--- src/rtl/seven_seg_scan_controller.sv ---
// seven_seg_scan_controller: multiplexed 7-segment scan with blanking, leading-zero suppression and frame-coherent loads
module seven_seg_scan_controller #(
    parameter int NUM_DIGITS   = 4,
    parameter int PRESCALE     = 1000,
    parameter int BLANK_CYCLES = 16
) (
    input  logic                    clk,
    input  logic                    rst_n,
    input  logic                    enable_i,
    input  logic [4*NUM_DIGITS-1:0] value_i,
    input  logic                    load_i,
    input  logic                    lz_blank_i,
    output logic [3:0]              hex_out_o,
    input  logic [6:0]              seg_in_i,
    output logic [6:0]              seg_out_o,
    output logic [NUM_DIGITS-1:0]   digit_sel_o,
    output logic                    frame_done_o,
    output logic                    load_ack_o
);
    localparam int IW = NUM_DIGITS > 1 ? $clog2(NUM_DIGITS) : 1;
    localparam int CW = $clog2(PRESCALE);

    typedef enum logic [1:0] {IDLE, BLANK, SHOW} state_t;

    state_t                  state_q, state_d;
    logic [IW-1:0]           idx_q, idx_d;
    logic [CW-1:0]           cnt_q, cnt_d;
    logic [4*NUM_DIGITS-1:0] disp_q, disp_d, pend_q, pend_d;
    logic                    pflag_q, pflag_d;
    logic [6:0]              seg_q, seg_d;
    logic [NUM_DIGITS-1:0]   sel_q, sel_d;
    logic                    fd_q, ack_q, ack_d;
    logic                    slot_end, last_digit, boundary, apply_win, lz_dark, lit;

    assign slot_end   = cnt_q == CW'(PRESCALE - 1);
    assign last_digit = idx_q == IW'(NUM_DIGITS - 1);
    assign boundary   = state_q != IDLE && last_digit && slot_end;
    assign apply_win  = state_q == IDLE || boundary;
    assign hex_out_o  = state_q == IDLE ? 4'h0 : disp_q[{idx_q, 2'b00} +: 4];
    assign lz_dark    = lz_blank_i && idx_q != '0 && (disp_q >> {idx_q, 2'b00}) == '0;
    assign lit        = enable_i && state_q == SHOW && !lz_dark;
    assign seg_d      = lit ? seg_in_i : 7'h00;
    assign sel_d      = lit ? NUM_DIGITS'(1) << idx_q : '0;

    assign seg_out_o    = seg_q;
    assign digit_sel_o  = sel_q;
    assign frame_done_o = fd_q;
    assign load_ack_o   = ack_q;

    // Scan sequencing: slot counter, digit index and blank/show phase
    always_comb begin
        state_d = state_q;
        idx_d   = idx_q;
        cnt_d   = cnt_q;
        if (!enable_i) begin
            state_d = IDLE;
            idx_d   = '0;
            cnt_d   = '0;
        end else if (state_q == IDLE) begin
            state_d = BLANK;
            idx_d   = '0;
            cnt_d   = '0;
        end else begin
            cnt_d   = slot_end ? '0 : cnt_q + 1'b1;
            idx_d   = slot_end ? (last_digit ? '0 : idx_q + 1'b1) : idx_q;
            state_d = cnt_d < CW'(BLANK_CYCLES) ? BLANK : SHOW;
        end
    end

    // Loads park in pending and only reach disp at a frame boundary or while idle
    always_comb begin
        disp_d  = disp_q;
        pend_d  = pend_q;
        pflag_d = pflag_q;
        ack_d   = 1'b0;
        if (apply_win && (load_i || pflag_q)) begin
            disp_d  = load_i ? value_i : pend_q;
            pflag_d = 1'b0;
            ack_d   = 1'b1;
        end else if (load_i) begin
            pend_d  = value_i;
            pflag_d = 1'b1;
        end
    end

    // State, display registers and registered pin drive
    always_ff @(posedge clk or negedge rst_n) begin
        if (!rst_n) begin
            state_q <= IDLE;
            idx_q   <= '0;
            cnt_q   <= '0;
            disp_q  <= '0;
            pend_q  <= '0;
            pflag_q <= 1'b0;
            seg_q   <= '0;
            sel_q   <= '0;
            fd_q    <= 1'b0;
            ack_q   <= 1'b0;
        end else begin
            state_q <= state_d;
            idx_q   <= idx_d;
            cnt_q   <= cnt_d;
            disp_q  <= disp_d;
            pend_q  <= pend_d;
            pflag_q <= pflag_d;
            seg_q   <= seg_d;
            sel_q   <= sel_d;
            fd_q    <= boundary;
            ack_q   <= ack_d;
        end
    end
endmodule
--- config.mk ---
export PLATFORM = ihp-sg13g2
export DESIGN_NAME = seven_seg_scan_controller
export DESIGN_NICKNAME = d
export VERILOG_FILES = /design/src/rtl/seven_seg_scan_controller.sv
export SDC_FILE = /design/constraint.sdc
export NUM_CORES = 1
export LEC_CHECK = 0
export BUFFER_PORTS_ARGS = -buffer_cell sg13g2_buf_4
export CORE_ASPECT_RATIO = 0.75
export CORE_UTILIZATION = 60
export DETAILED_ROUTE_END_ITERATION = 10
export PLACE_DENSITY = 0.86
export SKIP_CTS_REPAIR_TIMING = 1
export SYNTH_ARGS = -nofsm -noshare
export SYNTH_HDL_FRONTEND = slang
export SYNTH_SLANG_ARGS = --single-unit
--- constraint.sdc ---
create_clock -name clk -period 2.48 [get_ports clk]
set_clock_uncertainty 0.05 [all_clocks]
set_input_delay 0.372 -clock clk [delete_from_list [all_inputs] [get_ports clk]]
set_output_delay 0.372 -clock clk [all_outputs]
set_load 0.01 [all_outputs]
==> results of run 1 <==
[routing by layer]
layer / GRT usage / share of wire
Metal5: 0 / 0
Metal4: 0.000301 / 0.029
Metal3: 0.129 / 0.46
Metal2: 0.212 / 0.51
[worst max-delay path, stage by stage (launching register included)]
cell and delay, ns:
dfrbpq_1 0.21, and3_1 0.24, nand4_1 0.25, o21ai_1 0.39, buf_1 0.25, buf_1 0.16
nand3_1 0.10, nand3_1 0.06
[stage by stage]
step,setup WS (ns),instance area (µm²),power (mW)
floorplan,1.23,5040,1.52
detailed placement,0.714,5670,1.60
finish,0.648,6080,2.34
global route,0.505,6080,2.42
CTS,0.675,6080,2.36
global placement,0.842,5670,1.59
[power by group through the flow]
stage                     combinational (mW)  sequential, mW  clock [mW]
after global routing                   0.170            1.44       0.811
final                                  0.155            1.43       0.757
after global placement                 0.147            1.44           0
after CTS                              0.155            1.43       0.771
after floorplan                       0.0897            1.43           0
after detailed placement               0.153            1.44           0
[cells by family after synthesis]
family / after synthesis
AO/OA/AOI/OAI: 27
XOR/XNOR: 11
flip-flops: 60
AND/OR/NAND/NOR: 115
multiplexers: 20
buffers and inverters: 19
[cell type report]
class	count	share of cell area
clock inverters	4	0.00358
clock buffers	17	0.0644
flip-flops and latches	60	0.483
multi-input cells	173	0.309
inverters	4	0.00358
repair buffers	70	0.136
[path summary, 6_finish.rpt]
path / cells after the start / slack [ns] / start / to
worst min register to register: 1 / 0.25 / cnt_q[0] / cnt_q[0]
worst max register to register: 7 / 0.65 / cnt_q[0] / disp_q[0]
max in group asynchronous: 4 / 1.51 / rst_n / frame_done_o
worst max-delay path: 7 / 0.65 / cnt_q[0] / disp_q[0]
min in group asynchronous: 1 / 0.20 / rst_n / pend_q[13]
worst min-delay path: 2 / 0.14 / seg_in_i[0] / seg_out_o[0]
[cell usage in the layout (no fill, tap or decap), types with 5 or more instances in the layout]
cell and n:
buf_1 26, nor2_1 19, xnor2_1 6, nor2b_1 5, buf_4 45, xor2_1 5, nand2_1 9, dfrbpq_1 60
inv_1 8, and2_1 14, nand3_1 50, o21ai_1 19, mux2_1 17, buf_8 16
[sequential cells by signal (all words and copies together) (netlist names), 2 cells and up]
name / count
cnt_q: 10
digit_sel_o: 4
disp_q: 16
idx_q: 2
pend_q: 16
seg_out_o: 7
state_q: 2
==> results_dict.tcl, run 1 <==
set metrics [dict create \
    ys_ff_latch 60 \
    crit_path_start_kind "flip-flop" \
    cts-root-buf "buf_4" \
    syn_nets 280 \
    synth-simple-area-share 0.205 \
    synth_comb_area_leader "simple AND/OR/NAND/NOR gates" \
    dr.pass1.iters 4 \
    p_leak_nw 165 \
    power_switching_mw 0.375 \
    synth_cells 252 \
    sequentialPowerShare 0.611 \
    wl_metal3_mm 4.05 \
    regArea_um2 2940 \
    clkPwrFrac 0.323 \
    cts_sinks 60 \
    p_comb_frac 0.066 \
    drive_gt1_frac 0.195 \
    synth.distinct_cells 29 \
    fmax_mhz 546 \
    metal2_length_mm 4.52 \
    antenna_left 0 \
    wl_per_cell_um 26.9 \
    cp.required_ns 2.63 \
    avgSynthCellArea_um2 20.0 \
    synth-xor-area-share 0.0317 \
    placed_cells 307 \
    numCtsBuffers 17 \
    htree_num_levels 4 \
    rows 20 \
    syn-cell-area_um2 5040 \
    port_buffers 44 \
    gp_congestion 0.471 \
    netlist.area_leader.share 0.584 \
    wirelength_mm 8.82 \
    vias 2116 \
    die_h_um 114 \
    cts_tree "built" \
    fillers 318 \
    n_antenna_cell 0 \
    drt-initial-drc-count 119 \
    grt.total_usage 0.0823 \
    slew_headroom 0.849 \
    hold_violations 0 \
    die_x_um 141 \
    synth.mux.area_fraction 0.0839 \
    violations "fanout limit" \
    yosys-top-cells-count "dfrbpq_1, nand3_1, nor2_1, o21ai_1, mux2_1" \
    clock_path_buffers 2 \
    hold_slack_ns 0.141 \
    status "complete, but fails checks" \
    finish.utilization 0.766 \
    area_growth_pct 20.8 \
    synth_area_leader_cell "dfrbpq_1" \
    synth_ff_type "dfrbpq_1" \
    ir_worst_vdd_uv 7750 \
    setup_tns_ns 0 \
    post-route-drc-count 0 \
    min_period_over_period 0.739 \
    drv_fanout 1 \
    grt_antenna_before_repair 0 \
    viasPerCell 6.45 \
    wl_metal4_um 254 \
    path_clk_slew_ns 0.03 \
    clk_latency_ns 0.33 \
    power.density_nw_per_um2 385 \
    crit_fanout 8 \
    nets 354 \
    slew_viol_final 0 \
    core-area_um2 7950 \
    first_global_vias 2226 \
    cp.arrival_ns 1.99 \
    crit_type "flip-flop to flip-flop" \
    ios 45 \
    synth_compound_gate_area_share 0.0533 \
    p_int_mw 1.97 \
    ys_seq_area_frac 0.584 \
    swShare 0.160 \
    die_area_um2 16100 \
    worstMarginPinSlew_ns 0.380 \
    maxCapViolCount 0 \
    overflow 0 \
    final-instance-count-excl-fill 328 \
    fin_crit_ns 1.83 \
    grt_max_degree 17 \
    rsz0062_at_grt "false" \
    cp-end-kind "flip-flop" \
    place_hpwl_mm 6.73 \
    tap_cells 0 \
    grt_pass1_wl_mm 14.4 \
    multiInputGateArea_um2 1880 \
    synth_most_common_cell "dfrbpq_1" \
    synth_warnings 1 \
    synth.area.top_cells "dfrbpq_1, nand3_1, mux2_1" \
    setup_viol 0 \
    initial_core_util 0.634 \
    min_path_type "primary input to flip-flop" \
]
No activity file was read; power rests on OpenSTA's default activity.
==> run 2, diff against run 1 <==
--- a/config.mk
+++ b/config.mk
@@ -7,9 +7,9 @@
 export LEC_CHECK = 0
 export BUFFER_PORTS_ARGS = -buffer_cell sg13g2_buf_4
 export CORE_ASPECT_RATIO = 0.75
-export CORE_UTILIZATION = 60
+export CORE_UTILIZATION = 56
 export DETAILED_ROUTE_END_ITERATION = 10
-export PLACE_DENSITY = 0.86
+export PLACE_DENSITY = 0.81
 export SKIP_CTS_REPAIR_TIMING = 1
 export SYNTH_ARGS = -nofsm -noshare
 export SYNTH_HDL_FRONTEND = slang
==> constraint.sdc (replaced) <==
create_clock -name clk -period 1.8 [get_ports clk]
set_clock_uncertainty 0.05 [all_clocks]
set_input_delay 0.27 -clock clk [delete_from_list [all_inputs] [get_ports clk]]
set_output_delay 0.27 -clock clk [all_outputs]
set_load 0.01 [all_outputs]
==> run 2 against run 1 <==
The run still ends with fanout limit unresolved. Final cell count grew 1.2%. Sequential share of layout area shrank 0.26 points. Sequential power grew 38%. Register-to-register slack got worse by 0.34 ns. Largest power group unchanged. Power rose by 37%. Global-route usage decreased by 0.87 points. Clock-buffer cell count is the same. Die area increased by 5.1%. Worst hold slack lost 0.099 ns. First-iteration DRC count down 6.7%. Via count is 0.80% lower. Critical endpoint is now hex_out_o[3]. Wire length fell by 1.3%.
==> results_dict.tcl, run 2 (same netlist as run 1, synthesis figures left out) <==
set metrics [dict create \
    crit_start "idx_q[0]" \
    crit_chain "buf_1, buf_1, mux4_1, and2_1, buf_4" \
    setup_viol 0 \
    finish.utilization 0.707 \
    slew_viol_final 0 \
    ir_worst_vdd_uv 6390 \
    status "complete, but fails checks" \
    grt_max_degree 17 \
    cp-end-kind "output port" \
    total_power_mw 3.22 \
    n_antenna_cell 0 \
    drv_fanout 1 \
    worst_path_most_repeated_cell "buf_1" \
    antenna_left 0 \
    slowest_stage "dfrbpq_1" \
    grt_pass1_wl_mm 14.0 \
    reg_top3 "disp_q (16), pend_q (16), cnt_q (10)" \
    core-area_um2 8650 \
    final_cell_mix "dfrbpq_1, nand3_1, buf_4" \
    drt-initial-drc-count 111 \
    area_growth_pct 21.4 \
    worstHoldStart "seg_in_i[4]" \
    cp.arrival_ns 1.35 \
    die_x_um 145 \
    hold_violations 0 \
    tap_cells 0 \
    die_h_um 117 \
    cts-root-buf "buf_4" \
    maxCapViolCount 0 \
    setup_slack_ns 0.134 \
    layout_commonest_cell "dfrbpq_1" \
    die_area_um2 16900 \
    gp_congestion 0.518 \
    fmax_mhz 600 \
    clock_path_buffers 2 \
    grt.total_usage 0.0736 \
    nets 358 \
    setup_tns_ns 0 \
    crit_path_start_kind "flip-flop" \
    post-route-drc-count 0 \
    crit_type "flip-flop to output port" \
    fin_crit_ns 1.67 \
    final-instance-count-excl-fill 332 \
    min_period_over_period 0.926 \
    violations "fanout limit" \
    cts_sinks 60 \
    p_leak_nw 206 \
    crit_fanout 7 \
    first_global_vias 2260 \
    power.density_nw_per_um2 527 \
    vias 2099 \
    dr.pass1.iters 4 \
    rows 21 \
    overflow 0 \
    place_hpwl_mm 6.73 \
    slew_headroom 0.893 \
    cp.required_ns 1.48 \
    wl_per_cell_um 26.2 \
    placed_cells 309 \
    wirelength_mm 8.70 \
    viasPerCell 6.32 \
    clk_latency_ns 0.32 \
    place_ws_ns 0.158 \
    worstMarginPinSlew_ns 0.268 \
    numCtsBuffers 17 \
    rsz0062_at_grt "false" \
    initial_core_util 0.582 \
    drive_gt1_frac 0.199 \
    min_path_type "primary input to flip-flop" \
    grt_antenna_before_repair 0 \
    cpPeakStageDelay_ns 0.26 \
    path_clk_slew_ns 0.03 \
    cts_tree "built" \
    port_buffers 44 \
    htree_num_levels 4 \
    r2r-start "cnt_q[0]" \
    ios 45 \
]
[run 2: cell count changes in the layout (fill, tap and decap cells not counted)]
| cell | delta |
|---|---|
| buf_2 | +2 |
| buf_1 | +2 |
[run 2: cell type report]
class,count,area [µm²]
Multi-Input combinational cell,173,1880
Fill cell,373,2530
Timing Repair Buffer,74,860
Sequential cell,60,2940
Clock inverter,4,21.8
Clock buffer,17,392
Inverter,4,21.8
[run 2: critical path, delay by kind of cell, from the launching register on]
family,cells,cell delay [ns]
buf+inv,3,0.42
flops,1,0.26
mux,1,0.26
simple gates,1,0.08
[run 2: power by group]
group | switching (mW) | internal (mW) | total [mW]
clock network | 0.359 | 0.674 | 1.03
registers | 0.0485 | 1.93 | 1.98
logic | 0.100 | 0.114 | 0.214
total | 0.508 | 2.71 | 3.22
[run 2: path summary, 6_finish.rpt]
check	depth (start not counted)	end	slack, ns
max	5	hex_out_o[3]	0.13
min	2	seg_out_o[4]	0.04
max reg2reg	7	disp_q[5]	0.31
min reg2reg	1	cnt_q[0]	0.24
max in group asynchronous	3	cnt_q[6]	1.09
min in group asynchronous	1	pend_q[12]	0.10
[run 2: routing by layer]
metal / wire, µm / vias to the layer above / track usage
Metal1: - / 1097 / -
Metal2: 4340 / 961 / 0.177
Metal3: 4210 / 41 / 0.124
Metal4: 156 / 0 / 0
Metal5: 0 / - / 0
[run 2: metrics by stage]
stage               hold WS [ns]  area, µm²
floorplan                  0.217       5040
global placement           0.229       5690
detailed placement         0.250       5690
CTS                       0.0321       6100
global route              0.0149       6120
finish                    0.0421       6120
